==> src/rtl/mmu_seq_if.sv <==
`default_nettype none
// ============================================================================
// Module      : mmu_seq_if
// Description : Command, MMU handshake and status bundle for the MMU sequencer.
// Revision    : 1.0 - initial release
// ============================================================================
interface mmu_seq_if #(
  parameter int OUT_FIFO_DEPTH = 8
) ();
  localparam int PW = $clog2(OUT_FIFO_DEPTH + 1);

  logic          cmd_valid;
  logic          cmd_ready;
  logic [1:0]    cmd_op;
  logic          weight_ld_rdy;
  logic          weight_ld_start;
  logic          weight_ld_done;
  logic          weight_swap;
  logic          mult_rdy;
  logic          mult_start;
  logic          mult_done;
  logic          acc_pop;
  logic          busy;
  logic          staged;
  logic [PW-1:0] pending;
  logic          err;
  logic [1:0]    err_code;
  logic          err_clr;

  // master is the sequencer side, slave is the command source / MMU side
  modport master (
    input  cmd_valid, cmd_op, weight_ld_rdy, weight_ld_done, mult_rdy,
           mult_done, acc_pop, err_clr,
    output cmd_ready, weight_ld_start, weight_swap, mult_start, busy,
           staged, pending, err, err_code
  );

  modport slave (
    output cmd_valid, cmd_op, weight_ld_rdy, weight_ld_done, mult_rdy,
           mult_done, acc_pop, err_clr,
    input  cmd_ready, weight_ld_start, weight_swap, mult_start, busy,
           staged, pending, err, err_code
  );
endinterface
`default_nettype wire

==> src/rtl/mmu_seq.sv <==
`default_nettype none
// ============================================================================
// Module      : mmu_seq
// Description : Command sequencer for an MMU: weight load/swap, multiply with
//               result-credit tracking, wait timeouts and sticky error status.
// Revision    : 1.0 - initial release
// ============================================================================
module mmu_seq #(
  parameter int OUT_FIFO_DEPTH = 8,
  parameter int TIMEOUT        = 1024
) (
  input  logic      clk,
  input  logic      rst_n,
  mmu_seq_if.master bus
);
  localparam int PW = $clog2(OUT_FIFO_DEPTH + 1);
  localparam int WW = $clog2(TIMEOUT + 1);
  localparam logic [PW-1:0] c_DEPTH     = PW'(OUT_FIFO_DEPTH);
  localparam logic [WW-1:0] c_WAIT_LAST = WW'(TIMEOUT - 1);

  typedef enum logic [2:0] {
    S_IDLE     = 3'd0,
    S_LD_REQ   = 3'd1,
    S_LD_WAIT  = 3'd2,
    S_SWAP     = 3'd3,
    S_MUL_REQ  = 3'd4,
    S_MUL_WAIT = 3'd5
  } state_t;

  state_t        state_q, state_d;
  logic [WW-1:0] wait_q, wait_d;
  logic          staged_q, staged_d;
  logic [PW-1:0] pending_q, pending_d;
  logic          err_q, err_d;
  logic [1:0]    err_code_q, err_code_d;
  logic          w_raise;
  logic [1:0]    w_raise_code;

  always_ff @(posedge clk or negedge rst_n) begin
    if (!rst_n) begin
      state_q    <= S_IDLE;
      wait_q     <= '0;
      staged_q   <= 1'b0;
      pending_q  <= '0;
      err_q      <= 1'b0;
      err_code_q <= 2'd0;
    end else begin
      state_q    <= state_d;
      wait_q     <= wait_d;
      staged_q   <= staged_d;
      pending_q  <= pending_d;
      err_q      <= err_d;
      err_code_q <= err_code_d;
    end
  end

  always_comb begin
    state_d             = state_q;
    wait_d              = wait_q;
    staged_d            = staged_q;
    bus.cmd_ready       = 1'b0;
    bus.busy            = 1'b1;
    bus.weight_ld_start = 1'b0;
    bus.weight_swap     = 1'b0;
    bus.mult_start      = 1'b0;
    w_raise             = 1'b0;
    w_raise_code        = 2'd0;
    case (state_q)
      S_IDLE: begin
        bus.cmd_ready = 1'b1;
        bus.busy      = 1'b0;
        if (bus.cmd_valid) begin
          case (bus.cmd_op)
            2'd1:    state_d = S_LD_REQ;
            2'd2:    state_d = S_SWAP;
            2'd3:    state_d = S_MUL_REQ;
            default: state_d = S_IDLE;
          endcase
        end
      end
      S_LD_REQ: begin
        if (bus.weight_ld_rdy) begin
          bus.weight_ld_start = 1'b1;
          wait_d              = '0;
          state_d             = S_LD_WAIT;
        end
      end
      S_LD_WAIT: begin
        // a done in the last wait cycle still counts as success
        if (bus.weight_ld_done) begin
          staged_d = 1'b1;
          state_d  = S_IDLE;
        end else if (wait_q == c_WAIT_LAST) begin
          w_raise      = 1'b1;
          w_raise_code = 2'd2;
          state_d      = S_IDLE;
        end else begin
          wait_d = wait_q + WW'(1);
        end
      end
      S_SWAP: begin
        bus.weight_swap = staged_q;
        if (!staged_q) begin
          w_raise      = 1'b1;
          w_raise_code = 2'd1;
        end
        staged_d = 1'b0;
        state_d  = S_IDLE;
      end
      S_MUL_REQ: begin
        if (bus.mult_rdy && (pending_q < c_DEPTH)) begin
          bus.mult_start = 1'b1;
          wait_d         = '0;
          state_d        = S_MUL_WAIT;
        end
      end
      S_MUL_WAIT: begin
        if (bus.mult_done) begin
          state_d = S_IDLE;
        end else if (wait_q == c_WAIT_LAST) begin
          w_raise      = 1'b1;
          w_raise_code = 2'd3;
          state_d      = S_IDLE;
        end else begin
          wait_d = wait_q + WW'(1);
        end
      end
      default: state_d = S_IDLE;
    endcase
  end

  // result credits track every mult_done, whatever state the FSM is in
  always_comb begin
    pending_d = pending_q;
    if (bus.mult_done && !bus.acc_pop) begin
      if (pending_q != c_DEPTH) pending_d = pending_q + PW'(1);
    end else if (!bus.mult_done && bus.acc_pop && (pending_q != '0)) begin
      pending_d = pending_q - PW'(1);
    end
  end

  always_comb begin
    err_d      = err_q;
    err_code_d = err_code_q;
    if (bus.err_clr) begin
      err_d      = 1'b0;
      err_code_d = 2'd0;
    end
    // first error is kept; a clear in the same cycle lets the new one in
    if (w_raise) begin
      err_d = 1'b1;
      if (!err_q || bus.err_clr) err_code_d = w_raise_code;
    end
  end

  assign bus.staged   = staged_q;
  assign bus.pending  = pending_q;
  assign bus.err      = err_q;
  assign bus.err_code = err_code_q;
endmodule
`default_nettype wire
==> src/flat_wrapper.sv <==
// flat-port wrapper written by rule: the top's interface ports become plain ports
module mmu_seq_flat 
#(
  parameter int OUT_FIFO_DEPTH = 8,
  parameter int TIMEOUT        = 1024
)
  (clk, rst_n, bus_cmd_valid, bus_cmd_op, bus_weight_ld_rdy, bus_weight_ld_done, bus_mult_rdy, bus_mult_done, bus_acc_pop, bus_err_clr, bus_cmd_ready, bus_weight_ld_start, bus_weight_swap, bus_mult_start, bus_busy, bus_staged, bus_pending, bus_err, bus_err_code);
  mmu_seq_if #(.OUT_FIFO_DEPTH(OUT_FIFO_DEPTH)) bus_i ();
  input  logic clk;
  input  logic rst_n;
  input wire logic [$bits(bus_i.cmd_valid)-1:0] bus_cmd_valid;
  input wire logic [$bits(bus_i.cmd_op)-1:0] bus_cmd_op;
  input wire logic [$bits(bus_i.weight_ld_rdy)-1:0] bus_weight_ld_rdy;
  input wire logic [$bits(bus_i.weight_ld_done)-1:0] bus_weight_ld_done;
  input wire logic [$bits(bus_i.mult_rdy)-1:0] bus_mult_rdy;
  input wire logic [$bits(bus_i.mult_done)-1:0] bus_mult_done;
  input wire logic [$bits(bus_i.acc_pop)-1:0] bus_acc_pop;
  input wire logic [$bits(bus_i.err_clr)-1:0] bus_err_clr;
  output wire logic [$bits(bus_i.cmd_ready)-1:0] bus_cmd_ready;
  output wire logic [$bits(bus_i.weight_ld_start)-1:0] bus_weight_ld_start;
  output wire logic [$bits(bus_i.weight_swap)-1:0] bus_weight_swap;
  output wire logic [$bits(bus_i.mult_start)-1:0] bus_mult_start;
  output wire logic [$bits(bus_i.busy)-1:0] bus_busy;
  output wire logic [$bits(bus_i.staged)-1:0] bus_staged;
  output wire logic [$bits(bus_i.pending)-1:0] bus_pending;
  output wire logic [$bits(bus_i.err)-1:0] bus_err;
  output wire logic [$bits(bus_i.err_code)-1:0] bus_err_code;
  assign bus_i.cmd_valid = bus_cmd_valid;
  assign bus_i.cmd_op = bus_cmd_op;
  assign bus_i.weight_ld_rdy = bus_weight_ld_rdy;
  assign bus_i.weight_ld_done = bus_weight_ld_done;
  assign bus_i.mult_rdy = bus_mult_rdy;
  assign bus_i.mult_done = bus_mult_done;
  assign bus_i.acc_pop = bus_acc_pop;
  assign bus_i.err_clr = bus_err_clr;
  assign bus_cmd_ready = bus_i.cmd_ready;
  assign bus_weight_ld_start = bus_i.weight_ld_start;
  assign bus_weight_swap = bus_i.weight_swap;
  assign bus_mult_start = bus_i.mult_start;
  assign bus_busy = bus_i.busy;
  assign bus_staged = bus_i.staged;
  assign bus_pending = bus_i.pending;
  assign bus_err = bus_i.err;
  assign bus_err_code = bus_i.err_code;
  mmu_seq #(.OUT_FIFO_DEPTH(OUT_FIFO_DEPTH), .TIMEOUT(TIMEOUT)) u_core (.clk(clk), .rst_n(rst_n), .bus(bus_i));
endmodule
==> config.mk <==
export PLATFORM = ihp-sg13g2
export DESIGN_NAME = mmu_seq_flat
export DESIGN_NICKNAME = d
export VERILOG_FILES = /design/src/rtl/mmu_seq_if.sv /design/src/rtl/mmu_seq.sv /design/src/flat_wrapper.sv
export SDC_FILE = /design/constraint.sdc
export NUM_CORES = 1
export LEC_CHECK = 0
export BUFFER_PORTS_ARGS = -buffer_cell sg13g2_buf_2
export CORE_MARGIN = 17
export CORE_UTILIZATION = 35
export DETAILED_ROUTE_END_ITERATION = 7
export HOLD_SLACK_MARGIN = 0.12
export MAX_ROUTING_LAYER = Metal4
export SLEW_MARGIN = 5
export SYNTH_ARGS = -nofsm -noshare
export SYNTH_HDL_FRONTEND = slang
export SYNTH_SLANG_ARGS = --single-unit
==> constraint.sdc <==
create_clock -name clk -period 1.2 [get_ports clk]
set_input_delay 0.12 -clock clk [delete_from_list [all_inputs] [get_ports clk]]
set_output_delay 0.12 -clock clk [all_outputs]
set_load 0.01 [all_outputs]
==> results of run 1 <==
==> flip-flops by register name (all words and copies together), names as in the netlist <==
register / flops
u_core.wait_q: 11
u_core.bus.pending: 4
u_core.state_q: 3
u_core.bus.err_code: 2
u_core.bus.err: 1
u_core.bus.staged: 1
==> cell type report <==
| class | count | share of cell area, % |
|---|---|---|
| clock buffers | 5 | 2.39 |
| clock inverters | 2 | 0.358 |
| inverters | 16 | 2.86 |
| multi-input cells | 144 | 46.5 |
| flip-flops and latches | 22 | 35.4 |
| repair buffers | 45 | 12.5 |
==> layer usage <==
metal	routed length (µm)	track usage (%)
Metal4	157	0
Metal2	2680	12.5
Metal3	2300	7.96
Metal5	0	-
==> worst register-to-register path, stage by stage (launching register included) <==
cell,delay (ns)
dfrbpq_1,0.22
nor2b_2,0.13
buf_1,0.13
mux2_2,0.15
buf_1,0.14
o21ai_1,0.07
a22oi_1,0.09
==> worst paths after layout <==
| check | end | slack (ns) | depth (start not counted) |
|---|---|---|---|
| min in group asynchronous | u_core.wait_q[8]$_DFFE_PN0P_ | 0.16 | 1 |
| worst max-delay path | u_core.wait_q[9]$_DFFE_PN0P_ | 0.08 | 8 |
| max in group asynchronous | u_core.bus.pending[3]$_DFFE_PN0P_ | 0.75 | 2 |
| worst min register to register | u_core.wait_q[10]$_DFFE_PN0P_ | 0.28 | 2 |
| worst max register to register | u_core.wait_q[9]$_DFFE_PN0P_ | 0.14 | 6 |
| worst min-delay path | u_core.state_q[2]$_DFFE_PN0P_ | 0.14 | 3 |
==> power by group through the flow <==
stage | sequential [mW] | combinational (mW) | clock (mW)
2_1_floorplan | 1.36 | 0.745 | 0
3_3_place_gp | 1.36 | 1.01 | 0
3_5_place_dp | 1.36 | 1.01 | 0
4_1_cts | 1.35 | 1.02 | 0.343
5_1_grt | 1.38 | 1.15 | 0.376
6_report | 1.35 | 1.03 | 0.329
==> cell usage in the layout (no fill, tap or decap), drive strengths merged <==
cell         count
buf             49
dfrbpq          22
nand2           20
inv             18
o21ai           16
a21oi           15
nand3           13
a22oi           11
nor2            11
nor2b            8
nand4            6
nor3             6
nand2b           6
a21o             6
and3             4
and2             4
nand3b           3
or2              3
and4             2
xnor2            2
nor4             2
or4              2
mux2             2
a221oi           1
xor2             1
dlygate4sd3      1
==> kinds of logic (layout without fill, tap and decap cells) <==
group | after synthesis | count (layout) | synth area share (%)
simple gates | 90 | 90 | 31.0
buf+inv | 24 | 68 | 7.43
compound gates | 49 | 49 | 18.4
mux | 2 | 2 | 1.42
flops | 22 | 22 | 40.1
xor+xnor | 3 | 3 | 1.62
==> per-stage QoR <==
stage               util, %  cell area (µm²)  hold WS, ns  total power [mW]
global placement       40.6             2930        0.272              2.37
detailed placement     40.6             2930        0.273              2.38
finish                 42.1             3040        0.140              2.71
floorplan                 -             2690        0.217              2.11
CTS                    42.0             3030        0.129              2.72
global route           42.1             3040        0.129              2.91
==> repair_timing <==
action	in CTS	in global routing
resized for setup	0	2
endpoints found under the setup margin	0	5
endpoints found under the hold margin	1	0
hold buffers	1	0
==> results.cfg, run 1 <==
[outcome]
status = completed

[clock_network]
clock_sinks = 22
clk_pin_slew_worst_paths_ns = 0.05
htreeDepth = 2
cts_setup_buffers = 0
insertion_delay_ns = 0.19
clockBufferDepth = 2
cts_tree = done
cts_buffers = 5
root_buffer = buf_4

[setup_path]
crit_arrival_ns = 1.19
critical-path-top-delay-family = buffers and inverters
startpoint = bus_weight_ld_done
cpMaxStageDelayCell = dlygate4sd3_1
start_kind = primary input
crit_type = primary input to register
crit_chain = dlygate4sd3_1 > buf_2 > nor2_1 > and2_2 > a21oi_2 > nor2_2 > buf_1 > a22oi_1
cp_max_fo = 7
critPathBufInv = 3
timing.rr.start = u_core.state_q[1]$_DFFE_PN0P_
cp_slowest_stage_delay_ns = 0.36
crit_required_ns = 1.28
crit_path_end_kind = register

[yosys]
netlist_area_um2 = 2690
synth.most_common_cell = dfrbpq_1
syn_avg_cell_area_um2 = 14.1
synth_top_area_share_pct = 40.1
ys_warn_count = 1
synth_cells = 190
synth_top_area_cell = dfrbpq_1
ys_seq_elements = 22
synth_commonest_cells = 22 x dfrbpq_1, 20 x nand2_1, 16 x inv_1, 16 x o21ai_1, 15 x a21oi_1
synthFlopType = dfrbpq_1
netlist_top_cells_area = dfrbpq_1 40%, nand2_1 5.4%, o21ai_1 5.4%
syn_nets = 201
synth_cell_types = 33
ys_seq_area_share_pct = 40.1

[floorplanning]
nWellTaps = 0
dieArea_um2 = 14800
rows = 22
core_area_um2 = 7220
die_w_um = 122
initial_core_util_pct = 37.2
io_pins = 24
die_y_um = 122

[drt]
wl_per_cell_um = 22.0
drtPass1Iterations = 4
dr.first_iter.drc_count = 100
detail_route.vias_per_cell = 6.24
ant_nets = 0
drc = 0
vias = 1459
wl_mm = 5.14

[global_routing]
grt_pass1_wl_mm = 8.38
grt_overflow = 0
grt_max_degree = 9
grt_pass1_vias = 1426
antenna_found_initial = 0
grt.total_usage_pct = 6.91

[layout]
synthToLayoutAreaGrowth_pct = 13.2
fin_nets = 245
n_antenna_cell = 0
final_cells = 234
final_layout_size_suffix_gt1_share_pct = 15.4
seq_area_um2 = 1080
fill_cells = 459
multi_input_area_um2 = 1410

[placement]
dp.cells = 226
hpwl_mm = 3.89
gp_congestion = 0.615
port_buffers = 23
dp_slack_ns = 0.109

[power]
swShare_pct = 32.7
clkPwrFrac_pct = 12.1
power_switching_mw = 0.887
seqPwrFrac_pct = 49.8
intPower_mw = 1.83
comb_power_share_pct = 38.0
ir_worst_vdd_uv = 4960
leakage_nw = 273
powerDensity_nw_per_um2 = 893

[timing]
clock-skew-final_ns = 0.00629
hold_violations = 0
rsz0062_at_grt = false
finalSetupViolCount = 0
finalCritPeriodShare_pct = 92.9
slew_viol_final = 0
drv_fanout = 0
timing.fmax_ghz = 0.897
period_minus_slack_ns = 1.12
setup_total_negative_slack_ns = 0
relSlewSlack_pct = 90.7
timing.final.ws_setup_ns = 0.0846
worst_pin_slew_ns = 0.232

[min_path]
holdCritStartpoint = bus_cmd_op[0]
min_path_type = primary input to register

[run]
cap_violations = 0
Power figures use the tool's default switching activity.
==> run 2, diff against run 1 <==
==> constraint.sdc (replaced) <==
create_clock -name clk -period 1.45 [get_ports clk]
set_input_delay 0.145 -clock clk [delete_from_list [all_inputs] [get_ports clk]]
set_output_delay 0.145 -clock clk [all_outputs]
set_load 0.01 [all_outputs]
==> results.cfg, run 2 (same netlist as run 1, synthesis figures left out) <==
[floorplanning]
core_area_um2 = 7220
io_pins = 24
rows = 22
nWellTaps = 0
initial_core_util_pct = 37.2
die_y_um = 122
dieArea_um2 = 14800
die_w_um = 122

[setup_path]
r2r_cells = 6
r2r-end = u_core.wait_q[4]$_DFFE_PN0P_
crit_required_ns = 1.51
timing.rr.start = u_core.state_q[0]$_DFFE_PN0P_
start_kind = register
crit_path_end_kind = register
r2r_slack_ns = 0.28
crit_arrival_ns = 1.24
startpoint = u_core.state_q[0]$_DFFE_PN0P_
cp_max_fo = 8
crit_type = register to register
worstSetupEndpoint = u_core.wait_q[4]$_DFFE_PN0P_

[global_routing]
grt.total_usage_pct = 6.89
grt_overflow = 0
antenna_found_initial = 0
grt_pass1_vias = 1492
grt_pass1_wl_mm = 8.29
grt_max_degree = 9

[placement]
hpwl_mm = 3.83
placed_area_um2 = 2900
gp_congestion = 0.618
port_buffers = 23

[timing]
slew_viol_final = 0
finalSetupViolCount = 0
setup_total_negative_slack_ns = 0
hold_violations = 0
clock-skew-final_ns = 0.00307
timing.fmax_ghz = 0.851
finalCritPeriodShare_pct = 81.0
relSlewSlack_pct = 90.9
worst_pin_slew_ns = 0.228
rsz0062_at_grt = false
period_minus_slack_ns = 1.17
drv_fanout = 0

[run]
cap_violations = 0

[clock_network]
cts_tree = done
clk_pin_slew_worst_paths_ns = 0.04
cts_buffers = 5
insertion_delay_ns = 0.19
clockBufferDepth = 2
root_buffer = buf_4
hold_buffers = 0
htreeDepth = 2
cts_resized = 0
cts_setup_buffers = 0
clock_sinks = 22

[drt]
wl_per_cell_um = 21.5
wl_mm = 4.92
drtPass1Iterations = 4
vias = 1430
drc = 0
ant_nets = 0
detail_route.vias_per_cell = 6.24
dr.first_iter.drc_count = 88

[layout]
fin_area_um2 = 2990
fin_nets = 240
synthToLayoutAreaGrowth_pct = 11.3
multi_input_area_um2 = 1410
n_antenna_cell = 0
seq_area_um2 = 1080
largest_reg_flops = 11
regMostFlops = u_core.wait_q
final_layout_size_suffix_gt1_share_pct = 14.8
fill_cells = 474
final_cell_mix = 23 x buf_2, 22 x dfrbpq_1, 20 x nand2_1, 18 x inv_1, 17 x buf_1
final_common_cell = buf_2

[min_path]
min_path_type = primary input to register

[power]
leakage_nw = 273
powerDensity_nw_per_um2 = 741
ir_worst_vdd_uv = 6930

[outcome]
status = completed
## run 2: changes by cell type in the layout (fill, tap and decap cells not counted)
cell / delta
dlygate4sd3_1: -1
a21oi_2: -1
buf_2: -1
a21oi_1: +1
buf_1: -3
## run 2: worst max-delay path: stages (launching register included)
cell      delay (ns)
dfrbpq_1        0.26
buf_1           0.16
nand3_1         0.12
a21oi_1         0.17
nor2_2          0.10
buf_1           0.14
a22oi_1         0.09
## run 2: cell type report
cell class / count / area share [%]
multi-input combinational: 144 / 47.1
clock inverter: 2 / 0.364
timing repair buffer: 40 / 11.1
clock buffer: 5 / 2.43
sequential: 22 / 36.1
inverter: 16 / 2.91
## run 2: per-stage QoR
step | std cells | util [%] | setup WS [ns] | hold slack (ns) | total power [mW]
floorplan | 190 | - | 0.451 | 0.242 | 1.74
global placement | 222 | 40.2 | 0.332 | 0.273 | 1.95
detailed placement | 222 | 40.2 | 0.296 | 0.272 | 1.95
CTS | 229 | 41.4 | 0.281 | 0.133 | 2.23
global route | 229 | 41.4 | 0.151 | 0.131 | 2.37
finish | 229 | 41.4 | 0.276 | 0.144 | 2.21
## run 2: routing by layer
layer   wire length [µm]  up-vias  global-route usage [%]
Metal5                 0        -                       -
Metal4               167        0                   0.257
Metal3              2360       29                    8.60
Metal2              2390      633                    11.3
Metal1                 -      768                       -
## run 2: report_power, final
part | switching, mW | internal [mW] | total (mW)
clock network | 0.142 | 0.131 | 0.274
logic | 0.472 | 0.354 | 0.826
registers | 0.104 | 1.01 | 1.11
total | 0.719 | 1.50 | 2.21
## run 2: how the worst min path moves through the flow
stage                                              from                            end  cells past startpoint
after detailed placement  u_core.wait_q[10]$_DFFE_PN0P_  u_core.wait_q[10]$_DFFE_PN0P_                      2
after CTS                            bus_weight_ld_done  u_core.bus.staged$_DFFE_PN0P_                      3
after global routing                 bus_weight_ld_done  u_core.bus.staged$_DFFE_PN0P_                      3
after floorplan                                   rst_n     u_core.bus.err$_DFFE_PN0P_                      0
after global placement    u_core.wait_q[10]$_DFFE_PN0P_  u_core.wait_q[10]$_DFFE_PN0P_                      2
final                                bus_weight_ld_done  u_core.bus.staged$_DFFE_PN0P_                      3
